### src/rtl/mul_repadd_pkg.sv
// Shared types and defaults for the repeated-addition multiplier controller.
package mul_repadd_pkg;

  localparam int unsigned DEFAULT_WIDTH = 16;

  typedef enum logic [2:0] {
    IDLE   = 3'd0,
    LOAD_A = 3'd1,
    LOAD_B = 3'd2,
    CALC   = 3'd3,
    DONE   = 3'd4
  } state_t;

endpackage

### src/rtl/mul_operand_sel.sv
// Operand capture register with optional unsigned ordering, so the smaller
// operand becomes the iteration count and the add loop stays short.
module mul_operand_sel
  import mul_repadd_pkg::*;
#(
  parameter int unsigned WIDTH   = DEFAULT_WIDTH,
  parameter int unsigned SWAP_EN = 1
) (
  input  logic             clk,
  input  logic             rst,
  input  logic             capture,
  input  logic [WIDTH-1:0] op_a,
  input  logic [WIDTH-1:0] op_b,
  output logic [WIDTH-1:0] mcand,
  output logic [WIDTH-1:0] mcount
);

  logic [WIDTH-1:0] mcand_q, mcand_d;
  logic [WIDTH-1:0] mcount_q, mcount_d;

  always_comb begin
    mcand_d  = mcand_q;
    mcount_d = mcount_q;
    if (capture) begin
      // A tie keeps the original order.
      if ((SWAP_EN != 0) && (op_a < op_b)) begin
        mcand_d  = op_b;
        mcount_d = op_a;
      end else begin
        mcand_d  = op_a;
        mcount_d = op_b;
      end
    end
  end

  always_ff @(posedge clk) begin
    if (rst) begin
      mcand_q  <= '0;
      mcount_q <= '0;
    end else begin
      mcand_q  <= mcand_d;
      mcount_q <= mcount_d;
    end
  end

  assign mcand  = mcand_q;
  assign mcount = mcount_q;

endmodule

### src/rtl/mul_repadd_ctrl.sv
// Control FSM for the repeated-addition multiplier: loads A and B over the
// shared bus, clears P, then adds A into P until the B counter reaches zero.
module mul_repadd_ctrl
  import mul_repadd_pkg::*;
#(
  parameter int unsigned WIDTH   = DEFAULT_WIDTH,
  parameter int unsigned SWAP_EN = 1
) (
  input  logic             clk,
  input  logic             rst,
  input  logic             start,
  input  logic [WIDTH-1:0] op_a,
  input  logic [WIDTH-1:0] op_b,
  input  logic             eqz,
  output logic [WIDTH-1:0] data_in,
  output logic             LdA,
  output logic             LdB,
  output logic             LdP,
  output logic             clrP,
  output logic             decB,
  output logic             busy,
  output logic             done
);

  state_t           state_q, state_d;
  logic             capture;
  logic [WIDTH-1:0] mcand;
  logic [WIDTH-1:0] mcount;

  assign capture = (state_q == IDLE) && start;

  mul_operand_sel #(
    .WIDTH  (WIDTH),
    .SWAP_EN(SWAP_EN)
  ) u_operand_sel (
    .clk    (clk),
    .rst    (rst),
    .capture(capture),
    .op_a   (op_a),
    .op_b   (op_b),
    .mcand  (mcand),
    .mcount (mcount)
  );

  always_ff @(posedge clk) begin
    if (rst) begin
      state_q <= IDLE;
    end else begin
      state_q <= state_d;
    end
  end

  always_comb begin
    state_d = state_q;
    case (state_q)
      IDLE:    if (start) state_d = LOAD_A;
      LOAD_A:  state_d = LOAD_B;
      LOAD_B:  state_d = CALC;
      CALC:    if (eqz) state_d = DONE;
      DONE:    state_d = IDLE;
      default: state_d = IDLE;
    endcase
  end

  // eqz only matters in CALC; every other state decodes without it.
  always_comb begin
    data_in = '0;
    LdA     = 1'b0;
    LdB     = 1'b0;
    LdP     = 1'b0;
    clrP    = 1'b0;
    decB    = 1'b0;
    busy    = 1'b0;
    done    = 1'b0;
    case (state_q)
      LOAD_A: begin
        data_in = mcand;
        LdA     = 1'b1;
        busy    = 1'b1;
      end
      LOAD_B: begin
        data_in = mcount;
        LdB     = 1'b1;
        clrP    = 1'b1;
        busy    = 1'b1;
      end
      CALC: begin
        busy = 1'b1;
        if (!eqz) begin
          LdP  = 1'b1;
          decB = 1'b1;
        end
      end
      DONE: begin
        busy = 1'b1;
        done = 1'b1;
      end
      default: ;
    endcase
  end

endmodule

### config.mk
export PLATFORM = ihp-sg13g2
export DESIGN_NAME = mul_repadd_ctrl
export DESIGN_NICKNAME = d
export VERILOG_FILES = /design/src/rtl/mul_repadd_pkg.sv /design/src/rtl/mul_operand_sel.sv /design/src/rtl/mul_repadd_ctrl.sv
export SDC_FILE = /design/constraint.sdc
export NUM_CORES = 1
export LEC_CHECK = 0
export BUFFER_PORTS_ARGS = -buffer_cell sg13g2_buf_2
export CAP_MARGIN = 30
export CELL_PAD_IN_SITES_DETAIL_PLACEMENT = 0
export CELL_PAD_IN_SITES_GLOBAL_PLACEMENT = 1
export CORE_ASPECT_RATIO = 0.8
export CORE_MARGIN = 20
export CORE_UTILIZATION = 38
export CTS_BUF_LIST = sg13g2_buf_8 sg13g2_buf_16
export DETAILED_ROUTE_END_ITERATION = 6
export GPL_TIMING_DRIVEN = 0
export HOLD_SLACK_MARGIN = 0.15
export PLACE_DENSITY = 0.72
export RECOVER_POWER = 25
export SKIP_LAST_GASP = 1
export SYNTH_ARGS = -nofsm -noshare
export SYNTH_HDL_FRONTEND = slang
export SYNTH_HIERARCHICAL = 1
export SYNTH_SLANG_ARGS = --single-unit
export TNS_END_PERCENT = 5
### constraint.sdc
create_clock -name clk -period 1.28 [get_ports clk]
set_input_delay 0.064 -clock clk [delete_from_list [all_inputs] [get_ports clk]]
set_output_delay 0.064 -clock clk [all_outputs]
set_load 0.1 [all_outputs]
After elaboration in Yosys (flattened, before gate mapping)
Index checks and enable logic that the tools add are counted.
{"block": "totals", "reg_bits": 35, "out_inout_bits": 23, "mem_bits_ro": 0, "mem_count": 0, "mem_bits_rw": 0, "elab_cells": 26, "latch_bits": 0}
{"block": "op_classes", "n_addsub": 0, "n_mul": 0, "div_mod_pow": 0, "n_lt_le_gt_ge": 1, "n_reduce_logical": 4, "n_mux": 12, "bitwise": 0, "eq_ne": 6, "n_shift": 0}
{"op": "16-bit 2-to-1 mux", "count": 2}
{"op": "16-bit one-hot mux with 2 select lines", "count": 1}
{"op": "16-bit < comparator", "count": 1}
{"op": "3-bit one-hot mux with 4 select lines", "count": 1}
{"op": "3-bit by 2-bit == test with 1-bit output, second input constant", "count": 2}
{"op": "1-bit 2-to-1 mux", "count": 6}
{"op": "3-bit 2-to-1 mux", "count": 2}
{"op": "2-bit != test, second input constant", "count": 2}
{"op": "4-bit OR reduction", "count": 1}
{"op": "3-bit by 1-bit == test with 1-bit output, second input constant", "count": 1}
{"op": "3-bit == test, second input constant", "count": 1}
{"op": "3-bit zero test", "count": 1}
{"op": "2-bit AND reduction", "count": 1}
{"op": "1-bit logical AND", "count": 1}

Longest topological paths before layout
{"block": "logic_depth", "depth_word": 3, "depth_mapped": 9, "depth_no_buf": 7}

Modules after synthesis
The synthesis kept the hierarchy.
{"module": "mul_operand_sel", "area_each_um2": 3808.4, "cells_each": 226, "n_inst": 1}
{"module": "mul_repadd_ctrl", "area_each_um2": 737.8, "cells_each": 64, "n_inst": 1}

Worst setup path before layout
OpenSTA, ideal clock, no wires.
{"block": "synth_timing", "path_type": "reg-to-output", "startpoint": "register state_q[2]", "endpoint": "output clrP", "stages_incl_launch_ff": 5, "path_buffers": 3, "path_slack_ns": -0.689, "arrival_ns": 1.905, "path_cell_list": "dfrbpq_1 buf_1 buf_1 nor3_1 buf_1"}
{"block": "synth_between", "elab_chain_cells": 2}
{"element": "from (decl)", "line": "mul_repadd_ctrl.sv:25", "source": "state_t state_q, state_d;"}
{"element": "from (signal assigned)", "line": "mul_repadd_ctrl.sv:49", "source": "state_q <= state_d;"}
{"element": "3-bit by 2-bit == test with 1-bit output"}
{"element": "1-bit 2-to-1 mux"}
{"element": "to (decl)", "line": "mul_repadd_ctrl.sv:19", "source": "output logic clrP,"}
Every way passes these cells.

Final worst setup path
{"block": "layout_timing", "startpoint": "register state_q[1]", "endpoint": "output data_in[3]"}
{"block": "layout_between", "elab_chain_cells": 2, "elab_cells_between_ends": 3, "cone_classes": "eq/ne: 2; mux: 1"}
{"element": "3-bit by 2-bit == test with 1-bit output / 3-bit by 1-bit == test with 1-bit output (equally long branches)", "line": "mul_repadd_ctrl.sv:75", "source": "case (state_q)"}
{"element": "16-bit one-hot mux with 2 select lines *", "line": "mul_repadd_ctrl.sv:75"}
{"element": "to (decl)", "line": "mul_repadd_ctrl.sv:15", "source": "output logic [WIDTH-1:0] data_in,"}
Mark *: on every way between the ends. The rest lies on a longest branch, timed or not.

==> metrics.txt <==
status completed; cells after synthesis 290; peak supply drop between 9 and 10 mV; Post-DP Area between 5000 and 6000 µm²; R2R depth 10; routed wire length ~11000 µm; share of cells above drive strength 1 0.358; Yosys reg bits 35; antenna violations before repair 0; antenna-violating nets left 0; Final Critical Period about 1300 ps; r2r endpoint u_operand_sel/mcand[5]$_SDFFE_PP0P_; Critical Path End Type output port; routed len/inst between 20 and 25 µm; CTS H-tree lvls 3; NetSw about 0.91 mW; Final Non-Filler Cells 436; hpwl dp roughly 8300 µm; # DRC 0; routing usage on Metal2 0.163; clock root cell buf_8; clock sink count 35; TNS Setup 0 ps; grt ovf 0; area of the multi-input gates about 2600 µm²; I/O Pins between 50 and 60; first-pass iteration count of the detailed router 4; max-fanout violation count 0; Min-Delay Endpoint u_operand_sel/mcand[13]$_SDFFE_PP0P_; worst slack at placement -877 ps; post-synth cell types 29; first-pass GRT wire length approximately 17000 µm; Metal4 global-route usage 0; FF-to-FF setup slack roughly 80 ps; total track usage 0.0663; type of origin of the critical path flip-flop; Layout Skew between 1.5 and 2 ps; crit path max fanout 8; gp weighted congestion roughly 0.49; via count 2323; synth warn 4; core area ~12000 µm²; Design Power ~3.6 mW; Placed Cells between 300 and 400; largest net degree at the start of global routing 9; Mapped Area around 4500 µm²; Max-Slew Margin vs Limit 0.834; RSZ-0062 raised after global routing true; vias in the first global route 2552; die area between 20000 and 25000 µm²; Sequential Area approximately 1700 µm²; post-synthesis sequential area ratio 0.377; Hold Slack approximately 170 ps; Tcrit/Tclk final 0.995; min-delay src op_b[13]; Crit path arrival time between 1000 and 1500 ps; drt initial violations 99; drt via density ~5.3; Port Buf Inserts 58; worst flop-to-flop path startpoint state_q[1]$_SDFFE_PP0P_; Worst Hold Depth 4; min-delay worst type in2reg; fin util 0.580; Final WS setup roughly 6.4 ps; die height about 140 µm; Seq pwr share 0.459; ant diodes 0; die width between 150 and 200 µm; clock slew at reported path FFs 30 ps; Sw Ratio 0.249; Comb power frac 0.309; internal power approximately 2.7 mW; Worst-Margin Slew between 400 and 500 ps; Leak Pwr 358 nW; Design Area, Final 6680 µm²; Power Density 544 nW/µm²; nets@finish between 400 and 500; maxcap violations 0; most used routing layer Metal2; CTS max path bufs 2; total CTS buffers 9; Max Freq around 0.79 GHz; Metal3 usage 0.108; clock latency at the later pin of the worst-skew pair ~170 ps; Tap Cells 0; Clock power frac 0.232; Worst Path Required 1220 ps; Area growth syn-to-layout 47.0%; initial core utilization 0.395; synthesized area per cell 15.7 µm²; CTS tree done; filler instances between 600 and 700; Worst Setup Path Type reg2out; number of placement rows 25; fin. max-slew vios 0; Setup violations, final 0; hold violation count in the final report 0
==> worst max-delay path by stage <==
| stage | depth (start not counted) | startpoint | slack, ps | end |
|---|---|---|---|---|
| CTS | 13 | op_a[14] | -30 | u_operand_sel/mcand[2]$_SDFFE_PP0P_ |
| global route | 11 | op_b[0] | -70 | u_operand_sel/mcand[2]$_SDFFE_PP0P_ |
| floorplan | 4 | state_q[2]$_SDFFE_PP0P_ | -190 | clrP |
| detailed placement | 12 | op_b[15] | -880 | u_operand_sel/mcand[2]$_SDFFE_PP0P_ |
| finish | 7 | state_q[1]$_SDFFE_PP0P_ | 6 | data_in[3] |
| global placement | 10 | op_b[15] | -190 | u_operand_sel/mcand[2]$_SDFFE_PP0P_ |
==> repair_timing <==
item                                   4_1_cts  5_1_grt
pin swaps                                    6       14
setup endpoints to repair                   48       46
endpoints found under the hold margin        5        0
resized for setup                           94       25
setup buffers                               16        9
cloned                                       0        0
hold buffers                                 4        0
==> Yosys cell counts <==
cell type	number	share of area
a21oi_1	4	0.0080
a21oi_2	1	0.0032
a221oi_1	4	0.013
a22oi_1	19	0.045
and2_1	1	0.0020
buf_1	16	0.026
buf_16	2	0.020
buf_8	4	0.021
dfrbpq_1	35	0.38
inv_1	12	0.014
mux2_1	20	0.080
mux2_2	9	0.040
nand2_1	4	0.0064
nand2b_1	9	0.018
nand3_1	2	0.0040
nand3b_1	1	0.0028
nand4_1	1	0.0024
nor2_1	50	0.080
nor2b_1	37	0.074
nor2b_2	2	0.0056
nor3_1	13	0.026
nor3_2	21	0.075
nor4_1	2	0.0048
nor4_2	1	0.0048
o21ai_1	10	0.020
or2_2	1	0.0024
tiehi	2	0.0032
xnor2_1	3	0.0096
xor2_1	4	0.013
==> sequential cells by signal, indices dropped and copies added (netlist names) <==
signal,flops
u_operand_sel/mcand,16
state_q,3
u_operand_sel/mcount,16
==> per-layer routing <==
| metal | up-vias | routed length, µm |
|---|---|---|
| Metal5 | - | 0 |
| Metal4 | 0 | 194 |
| Metal3 | 25 | 4830 |
| Metal2 | 1033 | 5820 |
| Metal1 | 1265 | - |
==> critical path, cell delays in order (launching register included) <==
cell	delay (ps)
dfrbpq_1	190
buf_8	80
buf_4	100
nor2b_2	160
buf_2	150
a22oi_1	90
nor2_1	80
buf_4	190
==> layout by cell type, fill, tap and decap left out, types with 2 or more instances in the layout <==
cell type,n
tiehi,35
nor3_2,22
xnor2_1,3
nor2b_1,18
buf_8,44
mux2_2,9
nor4_2,2
nand2_1,4
o21ai_1,10
a22oi_1,19
buf_4,3
buf_1,34
nand2b_1,9
xor2_1,4
dfrbpq_1,35
nor2b_2,21
a21oi_1,4
dlygate4sd3_1,4
mux2_1,20
nand3_1,2
nor2_2,8
buf_2,38
nor2_1,42
a221oi_1,4
nor3_1,12
inv_1,17
buf_16,7
==> power groups by stage <==
stage	logic (mW)	clock network, mW	registers [mW]
after floorplan	0.652	0	1.67
after global placement	0.831	0	1.68
after detailed placement	0.865	0	1.68
after CTS	1.05	0.853	1.67
after global routing	1.19	0.891	1.67
final	1.12	0.843	1.67
==> area by class of cell <==
| cell class | count | share of cell area |
|---|---|---|
| flip-flops and latches | 35 | 0.257 |
| clock buffers | 9 | 0.0318 |
| inverters | 12 | 0.00977 |
| tie cells | 35 | 0.0380 |
| multi-input cells | 219 | 0.384 |
| repair buffers | 101 | 0.223 |
| plain buffers | 20 | 0.0532 |
| clock inverters | 5 | 0.00407 |
==> kinds of logic (layout without fill, tap and decap cells) <==
family	Yosys count	in the layout	synth area share
xor+xnor	7	7	0.0223
buf+inv	34	147	0.0806
compound gates	38	38	0.0892
simple gates	145	145	0.308
mux	29	29	0.119
other cells	2	35	0.00319
flops	35	35	0.377
No activity file was read; power rests on OpenSTA's default activity.
